==> src/rtl/nco_quad_mixer_if.sv <==
// Sample/control bundle between the DSP chain and the NCO quadrature mixer.
// The master drives samples and tuning; the slave (mixer) returns results and status.
interface nco_quad_mixer_if #(
   parameter int DATA_W  = 16,
   parameter int PHASE_W = 24
);
   logic                      tick_i;
   logic signed [DATA_W-1:0]  in_r_i;
   logic signed [DATA_W-1:0]  in_i_i;
   logic        [PHASE_W-1:0] freq_word_i;
   logic        [PHASE_W-1:0] phase_off_i;
   logic        [1:0]         mode_i;
   logic                      phase_clr_i;
   logic signed [DATA_W-1:0]  out_r_o;
   logic signed [DATA_W-1:0]  out_i_o;
   logic                      valid_o;
   logic                      busy_o;
   logic                      sat_o;
   logic                      overrun_o;

   modport master (
      output tick_i, in_r_i, in_i_i, freq_word_i, phase_off_i, mode_i, phase_clr_i,
      input  out_r_o, out_i_o, valid_o, busy_o, sat_o, overrun_o
   );

   modport slave (
      input  tick_i, in_r_i, in_i_i, freq_word_i, phase_off_i, mode_i, phase_clr_i,
      output out_r_o, out_i_o, valid_o, busy_o, sat_o, overrun_o
   );
endinterface

==> src/rtl/nco_quad_mixer.sv <==
// Complex frequency shifter: phase-accumulator NCO, quarter-wave sine ROM and one
// time-shared multiplier; one result per accepted tick, 8 clocks after the tick.
//
// state | meaning
// IDLE  | waiting for tick_i; latches sample, mode and lookup phase
// ADDR  | register ROM addresses and quadrant signs
// FETCH | register signed sine/cosine
// M0    | accR  = a*c
// M1    | accR += -/+ b*s
// M2    | accI  = b*c
// M3    | accI += +/- a*s
// ROUND | round, shift, saturate; load output registers
// OUT   | valid_o high, return to IDLE
module nco_quad_mixer #(
   parameter int DATA_W  = 16,
   parameter int PHASE_W = 24,
   parameter int LUT_AW  = 8,
   parameter int AMP_W   = 16
) (
   input  logic            clk_i,
   input  logic            reset_i,
   nco_quad_mixer_if.slave bus
);

   localparam int N         = 1 << LUT_AW;
   localparam int TOP_W     = LUT_AW + 2;
   localparam int TOP_SHIFT = PHASE_W - TOP_W;
   localparam int PROD_W    = DATA_W + AMP_W;
   localparam int ACC_W     = DATA_W + AMP_W + 1;

   localparam logic signed [ACC_W-1:0] RND_BIAS = ACC_W'(1) << (AMP_W - 2);
   localparam logic signed [ACC_W-1:0] OUT_MAX  = ACC_W'({1'b0, {(DATA_W-1){1'b1}}});
   localparam logic signed [ACC_W-1:0] OUT_MIN  = ~OUT_MAX;

   // Integer Taylor series in Q30 so the ROM contents are fixed at elaboration
   // without relying on real-valued math in constant functions.
   function automatic logic signed [AMP_W-1:0] lut_entry(input int k);
      longint x, x2, term, sum, peak;
      peak = (64'sd1 <<< (AMP_W - 1)) - 64'sd1;
      x    = (longint'(2 * k + 1) * 64'sd3373259426) >>> (LUT_AW + 2);
      x2   = (x * x) >>> 30;
      term = x;
      sum  = x;
      for (int n = 1; n <= 7; n++) begin
         term = -((term * x2) >>> 30) / longint'((2 * n) * (2 * n + 1));
         sum  = sum + term;
      end
      return AMP_W'((sum * peak + 64'sd536870912) >>> 30);
   endfunction

   logic signed [AMP_W-1:0] lut_rom [N];

   for (genvar k = 0; k < N; k++) begin : g_lut
      localparam logic signed [AMP_W-1:0] L = lut_entry(k);
      assign lut_rom[k] = L;
   end

   typedef enum logic [3:0] {
      S_IDLE, S_ADDR, S_FETCH, S_M0, S_M1, S_M2, S_M3, S_ROUND, S_OUT
   } state_t;

   state_t state_q, state_d;

   logic        [PHASE_W-1:0] acc_q;
   logic        [PHASE_W-1:0] phase_base;
   logic signed [DATA_W-1:0]  a_q, b_q;
   logic        [1:0]         mode_q;
   logic        [TOP_W-1:0]   p_top_q;
   logic        [1:0]         quad;
   logic        [LUT_AW-1:0]  idx;
   logic        [LUT_AW-1:0]  addr_s_q, addr_c_q;
   logic                      neg_s_q, neg_c_q;
   logic signed [AMP_W-1:0]   s_q, c_q;
   logic signed [DATA_W-1:0]  mul_a;
   logic signed [AMP_W-1:0]   mul_b;
   logic signed [PROD_W-1:0]  prod;
   logic signed [ACC_W-1:0]   prod_ext;
   logic signed [ACC_W-1:0]   acc_r_q, acc_i_q;
   logic signed [ACC_W-1:0]   sh_r, sh_i;
   logic signed [DATA_W-1:0]  rnd_r, rnd_i;
   logic                      clip_r, clip_i;
   logic signed [DATA_W-1:0]  out_r_q, out_i_q;
   logic                      valid_q, sat_q, overrun_q;
   logic                      accept, up, bypass;

   assign accept     = (state_q == S_IDLE) && bus.tick_i;
   assign phase_base = bus.phase_clr_i ? '0 : acc_q;
   assign quad       = p_top_q[TOP_W-1 -: 2];
   assign idx        = p_top_q[LUT_AW-1:0];
   assign up         = (mode_q == 2'b10);
   assign bypass     = (mode_q == 2'b00) || (mode_q == 2'b11);

   always_ff @(posedge clk_i or posedge reset_i) begin
      if (reset_i) state_q <= S_IDLE;
      else         state_q <= state_d;
   end

   always_comb begin
      state_d = state_q;
      case (state_q)
         S_IDLE:  if (bus.tick_i) state_d = S_ADDR;
         S_ADDR:  state_d = S_FETCH;
         S_FETCH: state_d = S_M0;
         S_M0:    state_d = S_M1;
         S_M1:    state_d = S_M2;
         S_M2:    state_d = S_M3;
         S_M3:    state_d = S_ROUND;
         S_ROUND: state_d = S_OUT;
         S_OUT:   state_d = S_IDLE;
         default: state_d = S_IDLE;
      endcase
   end

   // Phase clear without a tick is honoured in any state.
   always_ff @(posedge clk_i or posedge reset_i) begin
      if (reset_i)                acc_q <= '0;
      else if (accept)            acc_q <= phase_base + bus.freq_word_i;
      else if (bus.phase_clr_i)   acc_q <= '0;
   end

   always_comb begin
      mul_a = a_q;
      mul_b = c_q;
      case (state_q)
         S_M1:    begin mul_a = b_q; mul_b = s_q; end
         S_M2:    begin mul_a = b_q; mul_b = c_q; end
         S_M3:    begin mul_a = a_q; mul_b = s_q; end
         default: ;
      endcase
   end

   assign prod     = PROD_W'(mul_a) * PROD_W'(mul_b);
   assign prod_ext = ACC_W'(prod);

   always_ff @(posedge clk_i or posedge reset_i) begin
      if (reset_i) begin
         a_q      <= '0;
         b_q      <= '0;
         mode_q   <= '0;
         p_top_q  <= '0;
         addr_s_q <= '0;
         addr_c_q <= '0;
         neg_s_q  <= 1'b0;
         neg_c_q  <= 1'b0;
         s_q      <= '0;
         c_q      <= '0;
         acc_r_q  <= '0;
         acc_i_q  <= '0;
      end else begin
         if (accept) begin
            a_q     <= bus.in_r_i;
            b_q     <= bus.in_i_i;
            mode_q  <= bus.mode_i;
            p_top_q <= TOP_W'((phase_base + bus.phase_off_i) >> TOP_SHIFT);
         end
         case (state_q)
            S_ADDR: begin
               addr_s_q <= quad[0] ? ~idx : idx;
               addr_c_q <= quad[0] ? idx : ~idx;
               neg_s_q  <= quad[1];
               neg_c_q  <= quad[1] ^ quad[0];
            end
            S_FETCH: begin
               s_q <= neg_s_q ? -lut_rom[addr_s_q] : lut_rom[addr_s_q];
               c_q <= neg_c_q ? -lut_rom[addr_c_q] : lut_rom[addr_c_q];
            end
            S_M0:    acc_r_q <= prod_ext;
            S_M1:    acc_r_q <= up ? acc_r_q - prod_ext : acc_r_q + prod_ext;
            S_M2:    acc_i_q <= prod_ext;
            S_M3:    acc_i_q <= up ? acc_i_q + prod_ext : acc_i_q - prod_ext;
            default: ;
         endcase
      end
   end

   always_comb begin
      sh_r   = (acc_r_q + RND_BIAS) >>> (AMP_W - 1);
      sh_i   = (acc_i_q + RND_BIAS) >>> (AMP_W - 1);
      clip_r = (sh_r > OUT_MAX) || (sh_r < OUT_MIN);
      clip_i = (sh_i > OUT_MAX) || (sh_i < OUT_MIN);
      rnd_r  = (sh_r > OUT_MAX) ? OUT_MAX[DATA_W-1:0] :
               (sh_r < OUT_MIN) ? OUT_MIN[DATA_W-1:0] : sh_r[DATA_W-1:0];
      rnd_i  = (sh_i > OUT_MAX) ? OUT_MAX[DATA_W-1:0] :
               (sh_i < OUT_MIN) ? OUT_MIN[DATA_W-1:0] : sh_i[DATA_W-1:0];
   end

   // Results land on the ROUND->OUT edge so valid_o and the data coincide in OUT.
   always_ff @(posedge clk_i or posedge reset_i) begin
      if (reset_i) begin
         out_r_q   <= '0;
         out_i_q   <= '0;
         valid_q   <= 1'b0;
         sat_q     <= 1'b0;
         overrun_q <= 1'b0;
      end else begin
         valid_q <= (state_q == S_ROUND);
         sat_q   <= (state_q == S_ROUND) && !bypass && (clip_r || clip_i);
         if (state_q == S_ROUND) begin
            out_r_q <= bypass ? a_q : rnd_r;
            out_i_q <= bypass ? b_q : rnd_i;
         end
         if (bus.tick_i && (state_q != S_IDLE)) overrun_q <= 1'b1;
      end
   end

   assign bus.out_r_o   = out_r_q;
   assign bus.out_i_o   = out_i_q;
   assign bus.valid_o   = valid_q;
   assign bus.sat_o     = sat_q;
   assign bus.overrun_o = overrun_q;
   assign bus.busy_o    = (state_q != S_IDLE);

endmodule
==> src/flat_wrapper.sv <==
// flat-port wrapper written by rule: the top's interface ports become plain ports
module nco_quad_mixer_flat 
#(
   parameter int DATA_W  = 16,
   parameter int PHASE_W = 24,
   parameter int LUT_AW  = 8,
   parameter int AMP_W   = 16
)
  (clk_i, reset_i, bus_tick_i, bus_in_r_i, bus_in_i_i, bus_freq_word_i, bus_phase_off_i, bus_mode_i, bus_phase_clr_i, bus_out_r_o, bus_out_i_o, bus_valid_o, bus_busy_o, bus_sat_o, bus_overrun_o);
  nco_quad_mixer_if #(.DATA_W(DATA_W), .PHASE_W(PHASE_W)) bus_i ();
  input  logic clk_i;
  input  logic reset_i;
  input wire logic [$bits(bus_i.tick_i)-1:0] bus_tick_i;
  input wire logic [$bits(bus_i.in_r_i)-1:0] bus_in_r_i;
  input wire logic [$bits(bus_i.in_i_i)-1:0] bus_in_i_i;
  input wire logic [$bits(bus_i.freq_word_i)-1:0] bus_freq_word_i;
  input wire logic [$bits(bus_i.phase_off_i)-1:0] bus_phase_off_i;
  input wire logic [$bits(bus_i.mode_i)-1:0] bus_mode_i;
  input wire logic [$bits(bus_i.phase_clr_i)-1:0] bus_phase_clr_i;
  output wire logic [$bits(bus_i.out_r_o)-1:0] bus_out_r_o;
  output wire logic [$bits(bus_i.out_i_o)-1:0] bus_out_i_o;
  output wire logic [$bits(bus_i.valid_o)-1:0] bus_valid_o;
  output wire logic [$bits(bus_i.busy_o)-1:0] bus_busy_o;
  output wire logic [$bits(bus_i.sat_o)-1:0] bus_sat_o;
  output wire logic [$bits(bus_i.overrun_o)-1:0] bus_overrun_o;
  assign bus_i.tick_i = bus_tick_i;
  assign bus_i.in_r_i = bus_in_r_i;
  assign bus_i.in_i_i = bus_in_i_i;
  assign bus_i.freq_word_i = bus_freq_word_i;
  assign bus_i.phase_off_i = bus_phase_off_i;
  assign bus_i.mode_i = bus_mode_i;
  assign bus_i.phase_clr_i = bus_phase_clr_i;
  assign bus_out_r_o = bus_i.out_r_o;
  assign bus_out_i_o = bus_i.out_i_o;
  assign bus_valid_o = bus_i.valid_o;
  assign bus_busy_o = bus_i.busy_o;
  assign bus_sat_o = bus_i.sat_o;
  assign bus_overrun_o = bus_i.overrun_o;
  nco_quad_mixer #(.DATA_W(DATA_W), .PHASE_W(PHASE_W), .LUT_AW(LUT_AW), .AMP_W(AMP_W)) u_core (.clk_i(clk_i), .reset_i(reset_i), .bus(bus_i));
endmodule
==> config.mk <==
export PLATFORM = asap7
export DESIGN_NAME = nco_quad_mixer_flat
export DESIGN_NICKNAME = d
export VERILOG_FILES = /design/src/rtl/nco_quad_mixer_if.sv /design/src/rtl/nco_quad_mixer.sv /design/src/flat_wrapper.sv
export SDC_FILE = /design/constraint.sdc
export NUM_CORES = 2
export LEC_CHECK = 0
export BUFFER_PORTS_ARGS = -buffer_cell BUFx2_ASAP7_75t_R
export CORE_UTILIZATION = 40
export CORNER = BC
export CTS_BUF_LIST = BUFx2_ASAP7_75t_R
export CTS_CLUSTER_DIAMETER = 8
export DETAILED_ROUTE_END_ITERATION = 7
export PLACE_DENSITY = 0.69
export SYNTH_ARGS = -nofsm -noshare
export SYNTH_HDL_FRONTEND = slang
export SYNTH_SLANG_ARGS = --single-unit
==> constraint.sdc <==
# times in ps, capacitances in fF
create_clock -name clk_i -period 1480 [get_ports clk_i]
set_clock_uncertainty 15 [all_clocks]
set_input_delay 296 -clock clk_i [delete_from_list [all_inputs] [get_ports clk_i]]
set_output_delay 296 -clock clk_i [all_outputs]
set_load 10 [all_outputs]
==> metrics <==
post-synthesis simple-gate area fraction=between 20% and 30%; Setup TNS=0 ps; compound-cell area share of the yosys netlist=~30%; post-cts gate resize count=0; Post-CTS Hold Buffers=0; GPL Wtd Cong=approximately 0.64; Core Rows=roughly 140; Syn Inst Count=between 4000 and 5000; DRT antenna net count=0; Remaining DRCs=0; Worst Setup Start Kind=flop; Detailed Place HPWL=about 11 mm; CP peak stage delay=between 100 and 150 ps; first-pass GRT wire length=about 22 mm; Final setup viols=0; Post-Layout Cell Count=between 5000 and 6000; first-pass iteration count of the detailed router=8; CTS H-tree depth=2; initial DRC count=approximately 1600; crit path kind=reg2reg; post-synth top area cell=DFFASRHQNx1; most used cell, CP=FAx1; CTS tree=done; Crit Path Max Fanout=38; most common flop cell mapped by yosys=DFFASRHQNx1; synth warn=1; DRT Wirelength=15.0 mm; vias per inst=just under 9; Die Height=approximately 39 um; DRT M2 WL=4.79 mm; Hold Crit Class=reg2reg; grt ovf=0; most numerous cell in the Yosys netlist=INVx1; Synth cell types=between 50 and 60; RSZ-0062 raised after global routing=no; Worst-Skew Late Latency=83 ps; post-CTS setup buffers=0; I/O Pins=around 120; MaxCap Viol Count=0; top cell type's share of synthesized area=between 10% and 20%; Root Driver=BUFx2; Synth Register Bits=~220; clk buf depth=3; quantity of I/O buffers inserted on ports=between 100 and 150; clk sinks=between 200 and 250; synth top area cells=DFFASRHQNx1 15%, FAx1 9.4%, AO21x1 7.8%; core area=0.00139 mm2; Final Hold Fails=0; vias in the first global route=~40000; GR Util All Layers=between 10 and 15%; Die Span X=approximately 39 um; synth cell count leaders=586 x INVx1, 499 x AO21x1, 370 x AND2x2, 352 x BUFx2, 328 x NAND2x1; syn_area_per_cell=between 0.1 and 0.15 um2; Slew headroom=13.1%; Die ar.=~0.0016 mm2; CP arrival=between 1000 and 1500 ps; Slew Limit Fails=0; Nets=between 5000 and 6000; adder-cell area share of the yosys netlist=about 12%; Critical Path End Type=flop; routed vias=about 46000; Ant. Diodes=0; post-route minimum period=1370 ps; DP Cell Count=about 5200; Worst Setup SP=u_core.state_q[2]; Reg clk slew, reported paths=a little over 20 ps; Mapped Area=roughly 560 um2; Crit path required time=~1500 ps; initial core utilization=between 40% and 50%; share of flip-flops with an asynchronous set or reset=between 90% and 100%; WL M3=about 7.4 mm; Period Utilization, post-route=roughly 90%; largest family of logic cells by synthesized area=compound AO/OA/AOI/OAI gates; CTS buffer count=47; worst hold start=u_core.bus.out_i_o[10]; share of cells above drive strength 1=between 30% and 40%; worst r2r src=u_core.state_q[2]; M4 WL=around 2.3 mm; XOR/XNOR Fraction of Synth Area=roughly a tenth; Worst Max-Slew Pin Slew=between 200 and 300 ps; routed len/inst=approximately 2.8 um; f_max=roughly 730 MHz; Area Overhead vs Synth=2.01%; status=finished clean; largest net degree at the start of global routing=between 100 and 150; Crit-path slowest cell=FAx1; register area share after synthesis=approximately 15%
## worst paths after layout
kind,to,slack (ps),cells after the start
max,u_core.acc_i_q[31],110,34
min in group asynchronous,u_core.addr_c_q[0],226,2
min reg2reg,u_core.bus.out_i_o[10],23,1
max reg2reg,u_core.acc_i_q[31],110,34
min,u_core.bus.out_i_o[10],23,1
max in group asynchronous,u_core.acc_r_q[4],1045,4
## critical path, delay by kind of cell (launching register included)
| kind | cells | cell delay [ps] |
|---|---|---|
| adders and majority gates | 10 | 494 |
| AOI/OAI and AO/OA | 9 | 232 |
| DFF | 1 | 109 |
| buffers and inverters | 3 | 125 |
| xor gates and xnor gates | 2 | 59 |
| and+or+nand+nor | 10 | 285 |
## flip-flops by register name, summed over array words and instances (netlist names), 2 cells and up
signal              count
u_core.acc_r_q         33
u_core.b_q             16
u_core.a_q             16
u_core.c_q             16
u_core.bus.out_r_o     16
u_core.state_q          4
u_core.acc_i_q         33
u_core.addr_c_q         8
u_core.p_top_q         10
u_core.mode_q           2
u_core.acc_q           24
u_core.addr_s_q         8
u_core.bus.out_i_o     16
u_core.s_q             16
## metal layers
metal | global-route usage, % | share of wire (%) | up-vias
M4 | 3.73 | 15 | 449
M6 | 0.125 | 0.15 | 0
M1 | - | - | 15900
M2 | 25.3 | 32 | 25300
M5 | 2.30 | 3.4 | 10
M3 | 22.7 | 49 | 4093
M7 | 0.0106 | 0 | -
## logic make-up (layout without fill, tap and decap cells)
family	after synthesis	count (layout)
flops	223	223
fa+ha+maj	349	349
other cells	1	223
compound gates	1487	1487
xor+xnor	367	367
buf+inv	950	826
simple gates	1474	1474
## layout make-up
class / instances / area, um2
inverters: 589 / 25.9
clock buffers: 63 / 4.59
flip-flops and latches: 223 / 84.5
multi-input cells: 3677 / 425
well taps: 346 / 10.1
fillers: 6836 / 821
clock inverters: 17 / 1.08
repair buffers: 157 / 12.7
tie cells: 223 / 9.75
## per-stage QoR
| step | area, um2 | hold WS [ps] | setup slack, ps | util (%) |
|---|---|---|---|---|
| 2_1_floorplan | 572 | 21.9 | 427 | - |
| 3_3_place_gp | 567 | 23.3 | 149 | 40.7 |
| 3_5_place_dp | 567 | 23.3 | 129 | 40.7 |
| 4_1_cts | 573 | 23.8 | 123 | 41.1 |
| 5_1_grt | 573 | 24.4 | 68.6 | 41.1 |
| 6_report | 573 | 23.3 | 110 | 41.1 |
## cells in the final DEF (no fill, tap or decap), drive strengths merged, types with 171 or more instances in the layout
master	netlist	layout
OR3	172	172
FA	260	260
NAND2	329	329
TIEHI	1	223
NOR2	181	181
DFFASRHQN	223	223
AO21	499	499
XNOR2	246	246
AND2	372	372
OA21	260	260
BUF	361	220
AND3	171	171
INV	589	606
Power is left out: the tool's default activity adds up to more than one toggle a clock period on the data nets, which glitch-free logic cannot reach.
